$ cat src/rtl/mux_arbiter.sv
// mux_arbiter: four-requester round-robin arbiter feeding a single registered
// payload slot with a valid/ready handshake on the downstream side.
// A payload is captured when the slot is empty, or when the slot drains in the
// same cycle, so a steady stream moves one payload per cycle.
module mux_arbiter #(
    parameter int DATA_W = 8
) (
    input  logic                  clk_i,
    input  logic                  rst_i,
    input  logic [3:0]            req_i,
    input  logic [4*DATA_W-1:0]   data_i,
    output logic [3:0]            gnt_o,
    output logic                  valid_o,
    output logic [DATA_W-1:0]     data_o,
    output logic [1:0]            sel_o,
    input  logic                  ready_i,
    output logic                  busy_o
);

    typedef enum logic {
        IDLE = 1'b0,
        HOLD = 1'b1
    } state_t;

    state_t              state_reg;
    logic [1:0]          ptr_reg;
    logic [1:0]          sel_reg;
    logic [DATA_W-1:0]   data_reg;

    // Unpacked view of the packed payload bus, one lane per requester.
    logic [DATA_W-1:0]   lane [4];

    generate
        for (genvar gi = 0; gi < 4; gi++) begin : g_lane
            assign lane[gi] = data_i[gi*DATA_W +: DATA_W];
        end
    endgenerate

    // The slot can take a new payload when empty or when it is being drained
    // this cycle; nothing is captured while reset is held.
    logic capture_en;
    assign capture_en = !rst_i && ((state_reg == IDLE) || ready_i);

    // Round-robin search: first requesting index at or above ptr, wrapping.
    logic       win_found;
    logic [1:0] win_idx;
    always_comb begin
        logic [1:0] idx;
        win_found = 1'b0;
        win_idx   = 2'd0;
        idx       = 2'd0;
        for (int k = 0; k < 4; k++) begin
            idx = ptr_reg + 2'(k);
            if (!win_found && req_i[idx]) begin
                win_found = 1'b1;
                win_idx   = idx;
            end
        end
    end

    logic do_capture;
    assign do_capture = capture_en && win_found;

    // Grant is combinational and only ever raised on an actual capture.
    always_comb begin
        gnt_o = 4'b0000;
        if (do_capture) begin
            gnt_o = 4'b0001 << win_idx;
        end
    end

    // Slot FSM: capture loads payload/index and advances the pointer;
    // a drain without a new capture empties the slot but keeps data/sel.
    always_ff @(posedge clk_i) begin
        if (rst_i) begin
            state_reg <= IDLE;
            ptr_reg   <= 2'd0;
            sel_reg   <= 2'd0;
            data_reg  <= '0;
        end else if (do_capture) begin
            state_reg <= HOLD;
            data_reg  <= lane[win_idx];
            sel_reg   <= win_idx;
            ptr_reg   <= win_idx + 2'd1;
        end else if ((state_reg == HOLD) && ready_i) begin
            state_reg <= IDLE;
        end
    end

    assign valid_o = (state_reg == HOLD);
    assign busy_o  = valid_o;
    assign data_o  = data_reg;
    assign sel_o   = sel_reg;

endmodule

$ cat config.mk
export PLATFORM = ihp-sg13g2
export DESIGN_NAME = mux_arbiter
export DESIGN_NICKNAME = d
export VERILOG_FILES = /design/src/rtl/mux_arbiter.sv
export SDC_FILE = /design/constraint.sdc
export NUM_CORES = 1
export LEC_CHECK = 0
export ABC_AREA = 1
export BUFFER_PORTS_ARGS = -buffer_cell sg13g2_buf_2
export CAP_MARGIN = 20
export CORE_MARGIN = 35
export CORE_UTILIZATION = 30
export DETAILED_ROUTE_END_ITERATION = 6
export GPL_ROUTABILITY_DRIVEN = 0
export PLACE_DENSITY = 0.61
export SYNTH_ARGS = -nofsm -noshare
export SYNTH_HDL_FRONTEND = slang
export SYNTH_SLANG_ARGS = --single-unit
$ cat constraint.sdc
create_clock -name clk_i -period 1.5 [get_ports clk_i]
set_clock_uncertainty 0.05 [all_clocks]
set_input_delay 0.075 -clock clk_i [delete_from_list [all_inputs] [get_ports clk_i]]
set_output_delay 0.075 -clock clk_i [all_outputs]
set_load 0.02 [all_outputs]
# == Word-level counts from Yosys, hierarchy flattened ==
# Cells that the tools add are included.
# classes
n_addsub,4
magnitude_cmp,5
n_shift,1
muxes,22
bitwise,2
reduce_logical,12
# op_table
operator,n
8-bit binary-select mux with 2-bit select,1
8-bit two-way mux,2
2-bit by 3-bit < comparator with 1-bit output (second input constant),4
1-bit two-way mux,10
1-bit binary-select mux with 2-bit select,4
2-bit two-way mux,4
1-bit logical AND,6
2-bit by 1-bit adder with 2-bit output (second input constant),2
2-bit adder (second input constant),2
1-bit logical NOT,4
4-bit two-way mux,1
1-bit by 2-bit << shifter with 4-bit output (first input constant),1
3-bit >= comparator (second input constant),1
2-bit inverter with 3-bit output,1
2-bit nonzero test,1
1-bit logical OR,1
1-bit inverter,1
# word_totals
ff_bits,13
input_bits,39
wordCells,50

# == Depth between registers and ports, before layout ==
# Gate-level depths: netlist of run 1.
# depth
word_depth,16
mapped_depth,14

# == Worst setup path before layout of run 1 ==
# Ideal clock, no wire load.
# synth_timing
path_type,register to register
start,register ptr_reg[0]
end,register ptr_reg[1]
setup_time_ns,0.122
arrival_time_ns,1.140
required_ns,1.328
setup_slack_ns,0.188
path_stages_with_launch,14
synth_period_minus_slack_ns,1.312
cell_sequence,dfrbpq_1 buf_8 xnor2_1 nor2_1 nor2_2 nand2_1 nand3_1 nand2_2 buf_4 nor2_2 inv_1 nor2_2 nor3_1 nor2_1
# synth_via
elab_chain_len,13
elab_cells_between_ends,27
cone_classes,4 x add/sub; 16 x mux; 7 x reduce/logical
# synth_lines
element,line,text
start: declaration,26,logic [1:0] ptr_reg;
start signal: assignment,84,ptr_reg <= win_idx + 2'd1;
branches (longest 13 deep; another with 2-bit by 1-bit adder with 2-bit output),--,
# Several ways; the timed one is not identified. The select of a mux whose other input is x is not followed.
# A chain may end at the register's enable or synchronous reset.

# == Final worst setup path of run 1 ==
# layout_timing
start,register ptr_reg[0]
end,output port gnt_o[0]
# layout_via
elab_chain_len,14
elab_cells_between_ends,28
cone_classes,3 x add/sub; 1 x shift; 17 x mux; 7 x reduce/logical
# layout_lines
element,line,text
branches (longest 13 deep; another with 2-bit by 1-bit adder with 2-bit output),--,
4-bit two-way mux *,67,if (do_capture) begin
end: declaration,12,"output logic [3:0] gnt_o,"
# Every way passes the cells marked *. The select of a mux whose other input is x is not followed.

==> results of run 1 <==
what timing repair did:
| item | 4_1_cts | 5_1_grt |
|---|---|---|
| hold buffers | 1 | 0 |
| pin swaps | 0 | 10 |
| resized for setup | 4 | 28 |
| endpoints found under the setup margin | 8 | 14 |
| endpoints found under the hold margin | 1 | 0 |
| setup buffers | 3 | 14 |
layout make-up:
| cell class | count | area (um2) |
|---|---|---|
| fill | 437 | 3538 |
| multi-input combinational | 144 | 1330 |
| timing repair buffer | 87 | 909.0 |
| sequential | 13 | 640.5 |
| inverter | 19 | 107.1 |
| tie | 13 | 94.35 |
| clock buffer | 3 | 43.55 |
| clock inverter | 1 | 5.443 |
report_power, final:
part	internal, W	switching [W]
sequential	0.000633	0.0000515
clock	0.0000759	0.0000778
combinational	0.000981	0.00103
total	0.00169	0.00116
metrics by stage:
| step | utilization | hold WS (ps) | power (W) | TNS [ps] |
|---|---|---|---|---|
| 2_1_floorplan | - | 151.5 | 0.001759 | 0 |
| 3_3_place_gp | 0.4103 | 189.1 | 0.002204 | 0 |
| 3_5_place_dp | 0.4103 | 190.9 | 0.002215 | 0 |
| 4_1_cts | 0.4269 | 70.52 | 0.002458 | 0 |
| 5_1_grt | 0.4694 | 91.39 | 0.003071 | -804.7 |
| 6_report | 0.4694 | 70.30 | 0.002850 | 0 |
kinds of logic after synthesis:
kind of cell	Yosys count	synth area share
AOI/OAI and AO/OA	12	0.05133
other	1	0.003422
xor gates and xnor gates	2	0.01369
buffers and inverters	29	0.1018
DFF	13	0.3003
and+or+nand+nor	130	0.5295
cells in the mapped netlist, types with 2 or more instances:
master / count
inv_1: 18
nor3_1: 5
buf_2: 4
nor2_1: 18
nor3_2: 5
nand2_1: 61
dfrbpq_1: 13
nor2_2: 5
buf_4: 2
nor2b_2: 9
a21oi_1: 12
nand2_2: 2
nand3_1: 21
buf_1: 3
per-layer routing:
metal,vias to the layer above,global-route usage,routed length [um]
Metal1,764,-,-
Metal2,563,0.09168,3799
Metal3,27,0.05136,2474
Metal4,0,0,101
Metal5,-,0,0
worst min-delay path by stage:
stage	slack [ps]	end	from
floorplan	150	data_o[0]$_SDFFE_PP0P_	rst_i
global placement	190	sel_o[0]$_SDFFE_PP0P_	rst_i
detailed placement	190	busy_o$_SDFFE_PP0P_	rst_i
CTS	70	busy_o$_SDFFE_PP0P_	ready_i
global route	90	busy_o$_SDFFE_PP0P_	ready_i
finish	70	busy_o$_SDFFE_PP0P_	ready_i
critical path, stage by stage, from the launching register on:
cell,delay [ps]
dfrbpq_2,230
buf_8,90
xor2_1,150
nor2_2,70
nor2_2,70
nand3_1,120
buf_1,90
nor2b_2,100
buf_8,90
and3_1,80
buf_2,100
cells in the final DEF, fill, tap and decap left out:
| cell | count |
|---|---|
| nand2_1 | 57 |
| buf_2 | 55 |
| nand3_1 | 21 |
| buf_1 | 19 |
| inv_1 | 18 |
| nor2_2 | 13 |
| tiehi | 13 |
| a21oi_1 | 12 |
| dfrbpq_1 | 11 |
| nor2_1 | 10 |
| nor2b_2 | 10 |
| buf_8 | 9 |
| nor3_2 | 8 |
| nand2_2 | 6 |
| buf_4 | 6 |
| inv_2 | 2 |
| nor3_1 | 2 |
| dfrbpq_2 | 2 |
| xnor2_1 | 1 |
| xor2_1 | 1 |
| nand4_1 | 1 |
| nand2b_1 | 1 |
| and3_1 | 1 |
| dlygate4sd3_1 | 1 |
==> metrics.md, run 1 <==
| Metric | Value |
|---|---|
| Startpoint Class | flop |
| Area Overhead vs Synth | 47.56% |
| H-Tree Depth | 1 |
| Main area contributors after synthesis | dfrbpq_1, nand2_1, nand3_1 |
| Tcrit/Tclk final | 0.9903 |
| Initial antenna violation count | 0 |
| Max VDD drop | 7184 uV |
| Detailed-route wire length per cell | 22.77 um |
| RR Startpoint | ptr_reg[0]$_SDFFE_PP0P_ |
| 1st-iter DRT viols | 58 |
| DP Area | 2736 um2 |
| FF-to-FF End | data_o[4]$_SDFFE_PP0P_ |
| Largest net degree at the start of global routing | 9 |
| Num CTS Buffers | 3 |
| Core Rows | 21 |
| Crit path capture type | primary output |
| Synth Flop Type | dfrbpq_1 |
| Max-fanout violation count | 0 |
| Total vias in the final route | 1354 |
| Antenna cells | 0 |
| CTS max path bufs | 2 |
| Worst Hold Class | input port to flop |
| Tap cells | 0 |
| Yosys top cell area share | 0.3003 |
| Max Clock Freq | 0.6732 GHz |
| Detailed placement HPWL | 5.327 mm |
| Design Area, Final | 3130 um2 |
| Grt ovf | 0 |
| Unrepaired setup endpoints after global routing | true |
| Setup CP Type | flop to primary output |
| Leak pwr | 236.7 nW |
| Setup ws final | 14.52 ps |
| CTS tree | done |
| Initial Util | 0.3181 |
| Synth warnings | 1 |
| Die area | 23740 um2 |
| Status | completed |
| Sequential-to-total area share from yosys stat | 0.3003 |
| Fin. Hold Viols | 0 |
| Die X-Extent | 154.1 um |
| Final Setup Violations | 0 |
| Hold Path Depth | 3 |
| Proportion of layout cells with a drive suffix above 1 | 0.3964 |
| Crit-path max FO | 5 |
| Maximum capacitance violations | 0 |
| Worst Tran Pin Value | 200.8 ps |
| Tot GR Track Use | 0.03470 |
| CP endpoint | gnt_o[0] |
| Pre-CTS setup slack | 9.377 ps |
| Reg-to-reg setup timing slack | 20 ps |
| CTS clk-pin slew, worst paths | 50 ps |
| # IOs | 55 |
| DRC | 0 |
| Post-Layout Cell Count | 280 |
| First-pass GRT wire length | 9.158 mm |
| Clock Latency Late Sink | 180 ps |
| Vias per cell | 4.836 |
| Worst Path Required | 1370 ps |
| Syn_area_per_cell | 11.34 um2 |
| Post-route ant nets | 0 |
| Vias in the first global route | 1367 |
| FF+latch count, synth | 13 |
| Post-Route WL | 6.375 mm |
| Synth unique cells | 23 |
| Critical path arrival | 1360 ps |
| Final min period | 1485 ps |
| CTS Sinks | 13 |
| Synthesized area | 2121 um2 |
| Synthesized netlist cell count | 187 |
| CTS root buf | buf_4 |
| Layout Nets | 320 |
| Final Max Slew Viols | 0 |
| PortBufs | 54 |
| Core area | 6668 um2 |
| Max reg flops | 8 |
| PwrDens | 910.6 nW/um2 |
| Crit. Startpoint | ptr_reg[0]$_SDFFE_PP0P_ |
| FF-to-FF path depth | 13 |
| First-pass iteration count of the detailed router | 4 |
| Dominant cell type by area after synthesis | dfrbpq_1 |
| Die Y | 154.1 um |
| Slew HR | 0.9199 |
| Placed insts | 258 |
Note: power is estimated with default switching activity, not from simulation.
==> inputs of run 2 (changes only) <==
Clock period 1.5 ns to 1.4 ns, I/O delays scaled along.
==> metrics.md, run 2 (synthesis results as in run 1) <==
| Metric | Value |
|---|---|
| Crit-path max FO | 5 |
| Final Max Slew Viols | 0 |
| Num CTS Buffers | 3 |
| # IOs | 55 |
| Clock power frac | 0.053 |
| Hold path endpoint | busy_o$_SDFFE_PP0P_ |
| Max reg flops | 8 |
| Leak pwr | 228.2 nW |
| Unrepaired setup endpoints after global routing | true |
| CTS tree | done |
| Detailed-route wire length per cell | 22.21 um |
| First-pass GRT wire length | 9.194 mm |
| Proportion of layout cells with a drive suffix above 1 | 0.4232 |
| Die Y | 154.1 um |
| Max VDD drop | 5292 uV |
| RR Startpoint | ptr_reg[0]$_SDFFE_PP0P_ |
| Placed insts | 273 |
| Worst Hold Class | input port to flop |
| CTS Sinks | 13 |
| CTS root buf | buf_4 |
| Total vias in the final route | 1390 |
| Vias per cell | 4.744 |
| Net switching power | 0.001303 W |
| Antenna cells | 0 |
| Comb power frac | 0.717 |
| CTS clk-pin slew, worst paths | 50 ps |
| Tap cells | 0 |
| PwrDens | 970.4 nW/um2 |
| CTS max path bufs | 2 |
| Grt ovf | 0 |
| Layout Nets | 333 |
| Status | complete, but fails checks |
| Clock Latency Late Sink | 180 ps |
| FF-to-FF path depth | 13 |
| Most frequent cells in the layout | buf_2, nand2_1, buf_1 |
| Int Pwr | 0.001866 W |
| Hold Crit Start | ready_i |
| Reg-to-reg setup timing slack | -90 ps |
| Startpoint Class | flop |
| Core area | 6668 um2 |
| Initial antenna violation count | 0 |
| Post-Route WL | 6.507 mm |
| Part of the power in registers | 0.230 |
| Detailed placement HPWL | 5.358 mm |
| H-Tree Depth | 1 |
| Commonest non-fill, non-tap cell in the layout | buf_2 |
| Final Setup Violations | 14 |
| Max Clock Freq | 0.6675 GHz |
| Tot GR Track Use | 0.03507 |
| Hold Path Depth | 3 |
| Maximum capacitance violations | 0 |
| Tcrit/Tclk final | 1.070 |
| Post-Layout Cell Count | 293 |
| Post-route ant nets | 0 |
| Max-fanout violation count | 0 |
| PortBufs | 54 |
| Setup CP Type | flop to primary output |
| DRC | 0 |
| Critical path arrival | 1380 ps |
| FF-to-FF End | data_o[1]$_SDFFE_PP0P_ |
| Worst Tran Pin Value | 174.3 ps |
| Worst Path Required | 1280 ps |
| Die area | 23740 um2 |
| Crit path capture type | primary output |
| Slew HR | 0.9305 |
| Final min period | 1498 ps |
| Largest net degree at the start of global routing | 9 |
| Fin. Hold Viols | 0 |
| Failing checks | setup timing |
| First-pass iteration count of the detailed router | 4 |
| Die X-Extent | 154.1 um |
| Vias in the first global route | 1401 |
| Sw Share | 0.4111 |
| Core Rows | 21 |
| Initial Util | 0.3181 |
| 1st-iter DRT viols | 60 |
| Design Power | 0.003169 W |
| Setup TNS | -1096 ps |
| Area Overhead vs Synth | 53.98% |
| Setup ws final | -98.10 ps |
[run 2: cell count changes in the layout (fill, tap and decap cells not counted), moves of 7 or more]
cell,delta
nand2_1,-10
nand2_2,+10
buf_1,+7
buf_2,+7
[run 2: repair_timing]
action | CTS | global route
setup endpoints to repair | 13 | 16
hold endpoints to repair | 2 | 0
setup buffers | 15 | 1
hold buffers | 1 | 0
resized for setup | 19 | 23
pin swaps | 5 | 4
[run 2: critical path, stage by stage (launching register included)]
cell      delay, ps
dfrbpq_2        230
buf_8            90
xnor2_1         130
nor2_1           70
nor2_2           80
nand2_1          70
nand3_1          60
nand2_2         130
nor2_2          100
inv_2            50
nor2_2           90
buf_8           100
[run 2: through the flow]
step | area [um2] | setup slack [ps] | hold slack, ps | utilization
after global placement | 2847 | -64.04 | 184.7 | 0.4269
after global routing | 3266 | -189.8 | 79.79 | 0.4898
after floorplan | 2208 | 88.01 | 146.5 | -
final | 3266 | -98.10 | 61.42 | 0.4898
after detailed placement | 2847 | -71.40 | 183.6 | 0.4269
after CTS | 3166 | -63.87 | 61.59 | 0.4748
[run 2: layout make-up]
type | instances | area [um2]
timing repair buffer | 100 | 1018
clock inverter | 1 | 5.443
clock buffer | 3 | 43.55
inverter | 19 | 107.1
fill | 434 | 3402
sequential | 13 | 638.7
multi-input combinational | 144 | 1359
tie | 13 | 94.35
[run 2: layer usage]
layer | track usage | up-vias | routed length (um)
Metal4 | 0 | 0 | 186
Metal2 | 0.09427 | 567 | 3844
Metal1 | - | 793 | -
Metal5 | 0 | - | 0
Metal3 | 0.05063 | 30 | 2476
[run 2: how the worst max path moves through the flow]
stage | startpoint | to | slack [ps] | cells after the start
3_3_place_gp | ptr_reg[0]$_SDFFE_PP0P_ | data_o[1]$_SDFFE_PP0P_ | -60 | 12
5_1_grt | ptr_reg[0]$_SDFFE_PP0P_ | gnt_o[2] | -190 | 12
4_1_cts | ptr_reg[0]$_SDFFE_PP0P_ | data_o[2]$_SDFFE_PP0P_ | -60 | 16
2_1_floorplan | ptr_reg[0]$_SDFFE_PP0P_ | ptr_reg[1]$_SDFFE_PP0P_ | 90 | 13
6_report | ptr_reg[0]$_SDFFE_PP0P_ | gnt_o[1] | -100 | 11
3_5_place_dp | ptr_reg[0]$_SDFFE_PP0P_ | data_o[1]$_SDFFE_PP0P_ | -70 | 12
[run 2: power groups by stage]
| stage | logic (W) | registers [W] | clock network (W) |
|---|---|---|---|
| 2_1_floorplan | 0.00110 | 0.000783 | 0 |
| 3_3_place_gp | 0.00174 | 0.000724 | 0 |
| 3_5_place_dp | 0.00175 | 0.000729 | 0 |
| 4_1_cts | 0.00212 | 0.000728 | 0.000171 |
| 5_1_grt | 0.00248 | 0.000739 | 0.000184 |
| 6_report | 0.00227 | 0.000730 | 0.000167 |
==> inputs of run 3 (changes only) <==
Settings changed: CTS_BUF_LIST set to sg13g2_buf_8, MAX_ROUTING_LAYER set to Metal4.
==> metrics.md, run 3 (synthesis results as in run 1) <==
| Metric | Value |
|---|---|
| Detailed-route wire length per cell | 22.11 um |
| Max VDD drop | 6406 uV |
| PortBufs | 54 |
| Bufs and invs on worst path | 4 |
| Final Setup Violations | 13 |
| CTS root buf | buf_8 |
| Largest net degree at the start of global routing | 9 |
| Final Max Slew Viols | 0 |
| Critical path arrival | 1410 ps |
| Final min period | 1453 ps |
| Setup ws final | -53.22 ps |
| Metal4 wire length | 57 um |
| Area Overhead vs Synth | 52.87% |
| DRC | 0 |
| Crit-path max FO | 5 |
| Leak pwr | 229.9 nW |
| CTS Sinks | 13 |
| Commonest non-fill, non-tap cell in the layout | buf_2 |
| Critical path's slowest cell | dfrbpq_2 |
| Worst Tran Pin Value | 168.0 ps |
| Post-Route WL | 6.346 mm |
| Proportion of layout cells with a drive suffix above 1 | 0.4077 |
| Crit. Startpoint | ptr_reg[0]$_SDFFE_PP0P_ |
| Post-route ant nets | 0 |
| Reg-to-reg setup timing slack | -50 ps |
| RR Startpoint | ptr_reg[0]$_SDFFE_PP0P_ |
| Antenna cells | 0 |
| Core Rows | 21 |
| Cts hold-fix bufs | 0 |
| Fin. Hold Viols | 0 |
| Die area | 23740 um2 |
| Worst hold slack | 45.79 ps |
| PwrDens | 1004 nW/um2 |
| Grt ovf | 0 |
| First-pass iteration count of the detailed router | 4 |
| Design Power | 0.003254 W |
| 1st-iter DRT viols | 58 |
| CTS tree | done |
| Die Y | 154.1 um |
| Status | complete, but fails checks |
| Vias in the first global route | 1385 |
| CP dominant cell by count | nand2_1 |
| Tcrit/Tclk final | 1.038 |
| Placed insts | 273 |
| Tap cells | 0 |
| Multi-input gate area | 1344 um2 |
| Tot GR Track Use | 0.04775 |
| Setup CP Type | flop to flop |
| Post-Layout Cell Count | 287 |
| Startpoint Class | flop |
| Initial antenna violation count | 0 |
| Crit path capture type | flop |
| Largest delay contributor family on the critical path | simple AND/OR/NAND/NOR gates |
| FF-to-FF path depth | 14 |
| Max Clock Freq | 0.6881 GHz |
| Num CTS Buffers | 3 |
| # IOs | 55 |
| Max-fanout violation count | 0 |
| CP Cell Sequence | buf_8 -> xor2_1 -> nand2_1 -> nand2_1 -> nand2_1 -> nand3_1 -> nand2_2 -> buf_1 -> nor2_2 -> inv_2 -> nor2_2 -> buf_1 -> nor3_1 -> nor2_1 |
| Most frequent cells in the layout | buf_2, nand2_1, buf_1 |
| Hold Crit Start | rst_i |
| H-Tree Depth | 1 |
| Core area | 6668 um2 |
| FF-to-FF End | ptr_reg[1]$_SDFFE_PP0P_ |
| Die X-Extent | 154.1 um |
| CTS clk-pin slew, worst paths | 30 ps |
| Failing checks | setup timing |
| Maximum capacitance violations | 0 |
| Setup TNS | -374.1 ps |
| Hold Path Depth | 2 |
| Worst Hold Class | input port to flop |
| Worst path max stage delay | 220 ps |
| FILL cells | 433 |
| Total vias in the final route | 1349 |
| First-pass GRT wire length | 8.992 mm |
| Hold path endpoint | busy_o$_SDFFE_PP0P_ |
| Metal2 wire length | 3.822 mm |
| CTS max path bufs | 2 |
| FF+latch area | 638.7 um2 |
| Metal3 routed WL | 2.466 mm |
| Detailed placement HPWL | 5.358 mm |
| Initial Util | 0.3181 |
| Layout Nets | 327 |
| Slew HR | 0.9330 |
| Unrepaired setup endpoints after global routing | true |
| Max reg flops | 8 |
| Clock Latency Late Sink | 130 ps |
| Vias per cell | 4.700 |
| Worst Path Required | 1360 ps |
## run 3: what timing repair did
| action | in CTS | in global routing |
|---|---|---|
| pin swaps | 10 | 4 |
| resized for setup | 20 | 16 |
| setup endpoints to repair | 13 | 14 |
| setup buffers | 10 | 1 |
## run 3: area by class of cell
cell class                      instances  share of cell area
Multi-Input combinational cell        144              0.4147
Timing Repair Buffer                   94              0.3027
Sequential cell                        13              0.1970
Inverter                               19             0.03302
Tie cell                               13             0.02910
Clock buffer                            3             0.02182
Clock inverter                          1            0.001679
## run 3: worst register-to-register path, stage delays in order (launching register included)
cell	delay, ps
dfrbpq_2	220
buf_8	90
xor2_1	140
nand2_1	110
nand2_1	50
nand2_1	50
nand3_1	60
nand2_2	80
buf_1	90
nor2_2	80
inv_2	50
nor2_2	90
buf_1	100
nor3_1	40
nor2_1	40
## run 3: worst max path at each step
stage	to	slack, ps	cells after the start
6_report	ptr_reg[1]$_SDFFE_PP0P_	-50	14
5_1_grt	data_o[7]$_SDFFE_PP0P_	-150	15
4_1_cts	gnt_o[0]	-20	13
3_5_place_dp	data_o[1]$_SDFFE_PP0P_	-70	12
3_3_place_gp	data_o[1]$_SDFFE_PP0P_	-60	12
2_1_floorplan	ptr_reg[1]$_SDFFE_PP0P_	90	13
## run 3: routing by layer
layer   up-vias  global-route usage  share of wire
Metal3       13             0.05151           0.39
Metal5        -                   -              0
Metal1      779                   -              -
Metal2      557             0.09076           0.60
Metal4        0                   0         0.0090
## run 3: power by group
| group | total [W] | switching, W | internal [W] |
|---|---|---|---|
| clock | 0.000254 | 0.0000930 | 0.000160 |
| combinational | 0.00227 | 0.00114 | 0.00112 |
| sequential | 0.000733 | 0.0000540 | 0.000679 |
| total | 0.00325 | 0.00129 | 0.00196 |
## run 3: metrics by stage
| stage | area, um2 | worst slack (ps) | utilization |
|---|---|---|---|
| 3_5_place_dp | 2847 | -71.40 | 0.4269 |
| 5_1_grt | 3242 | -146.9 | 0.4863 |
| 3_3_place_gp | 2847 | -64.04 | 0.4269 |
| 4_1_cts | 3153 | -19.25 | 0.4729 |
| 2_1_floorplan | 2208 | 88.01 | - |
| 6_report | 3242 | -53.22 | 0.4863 |
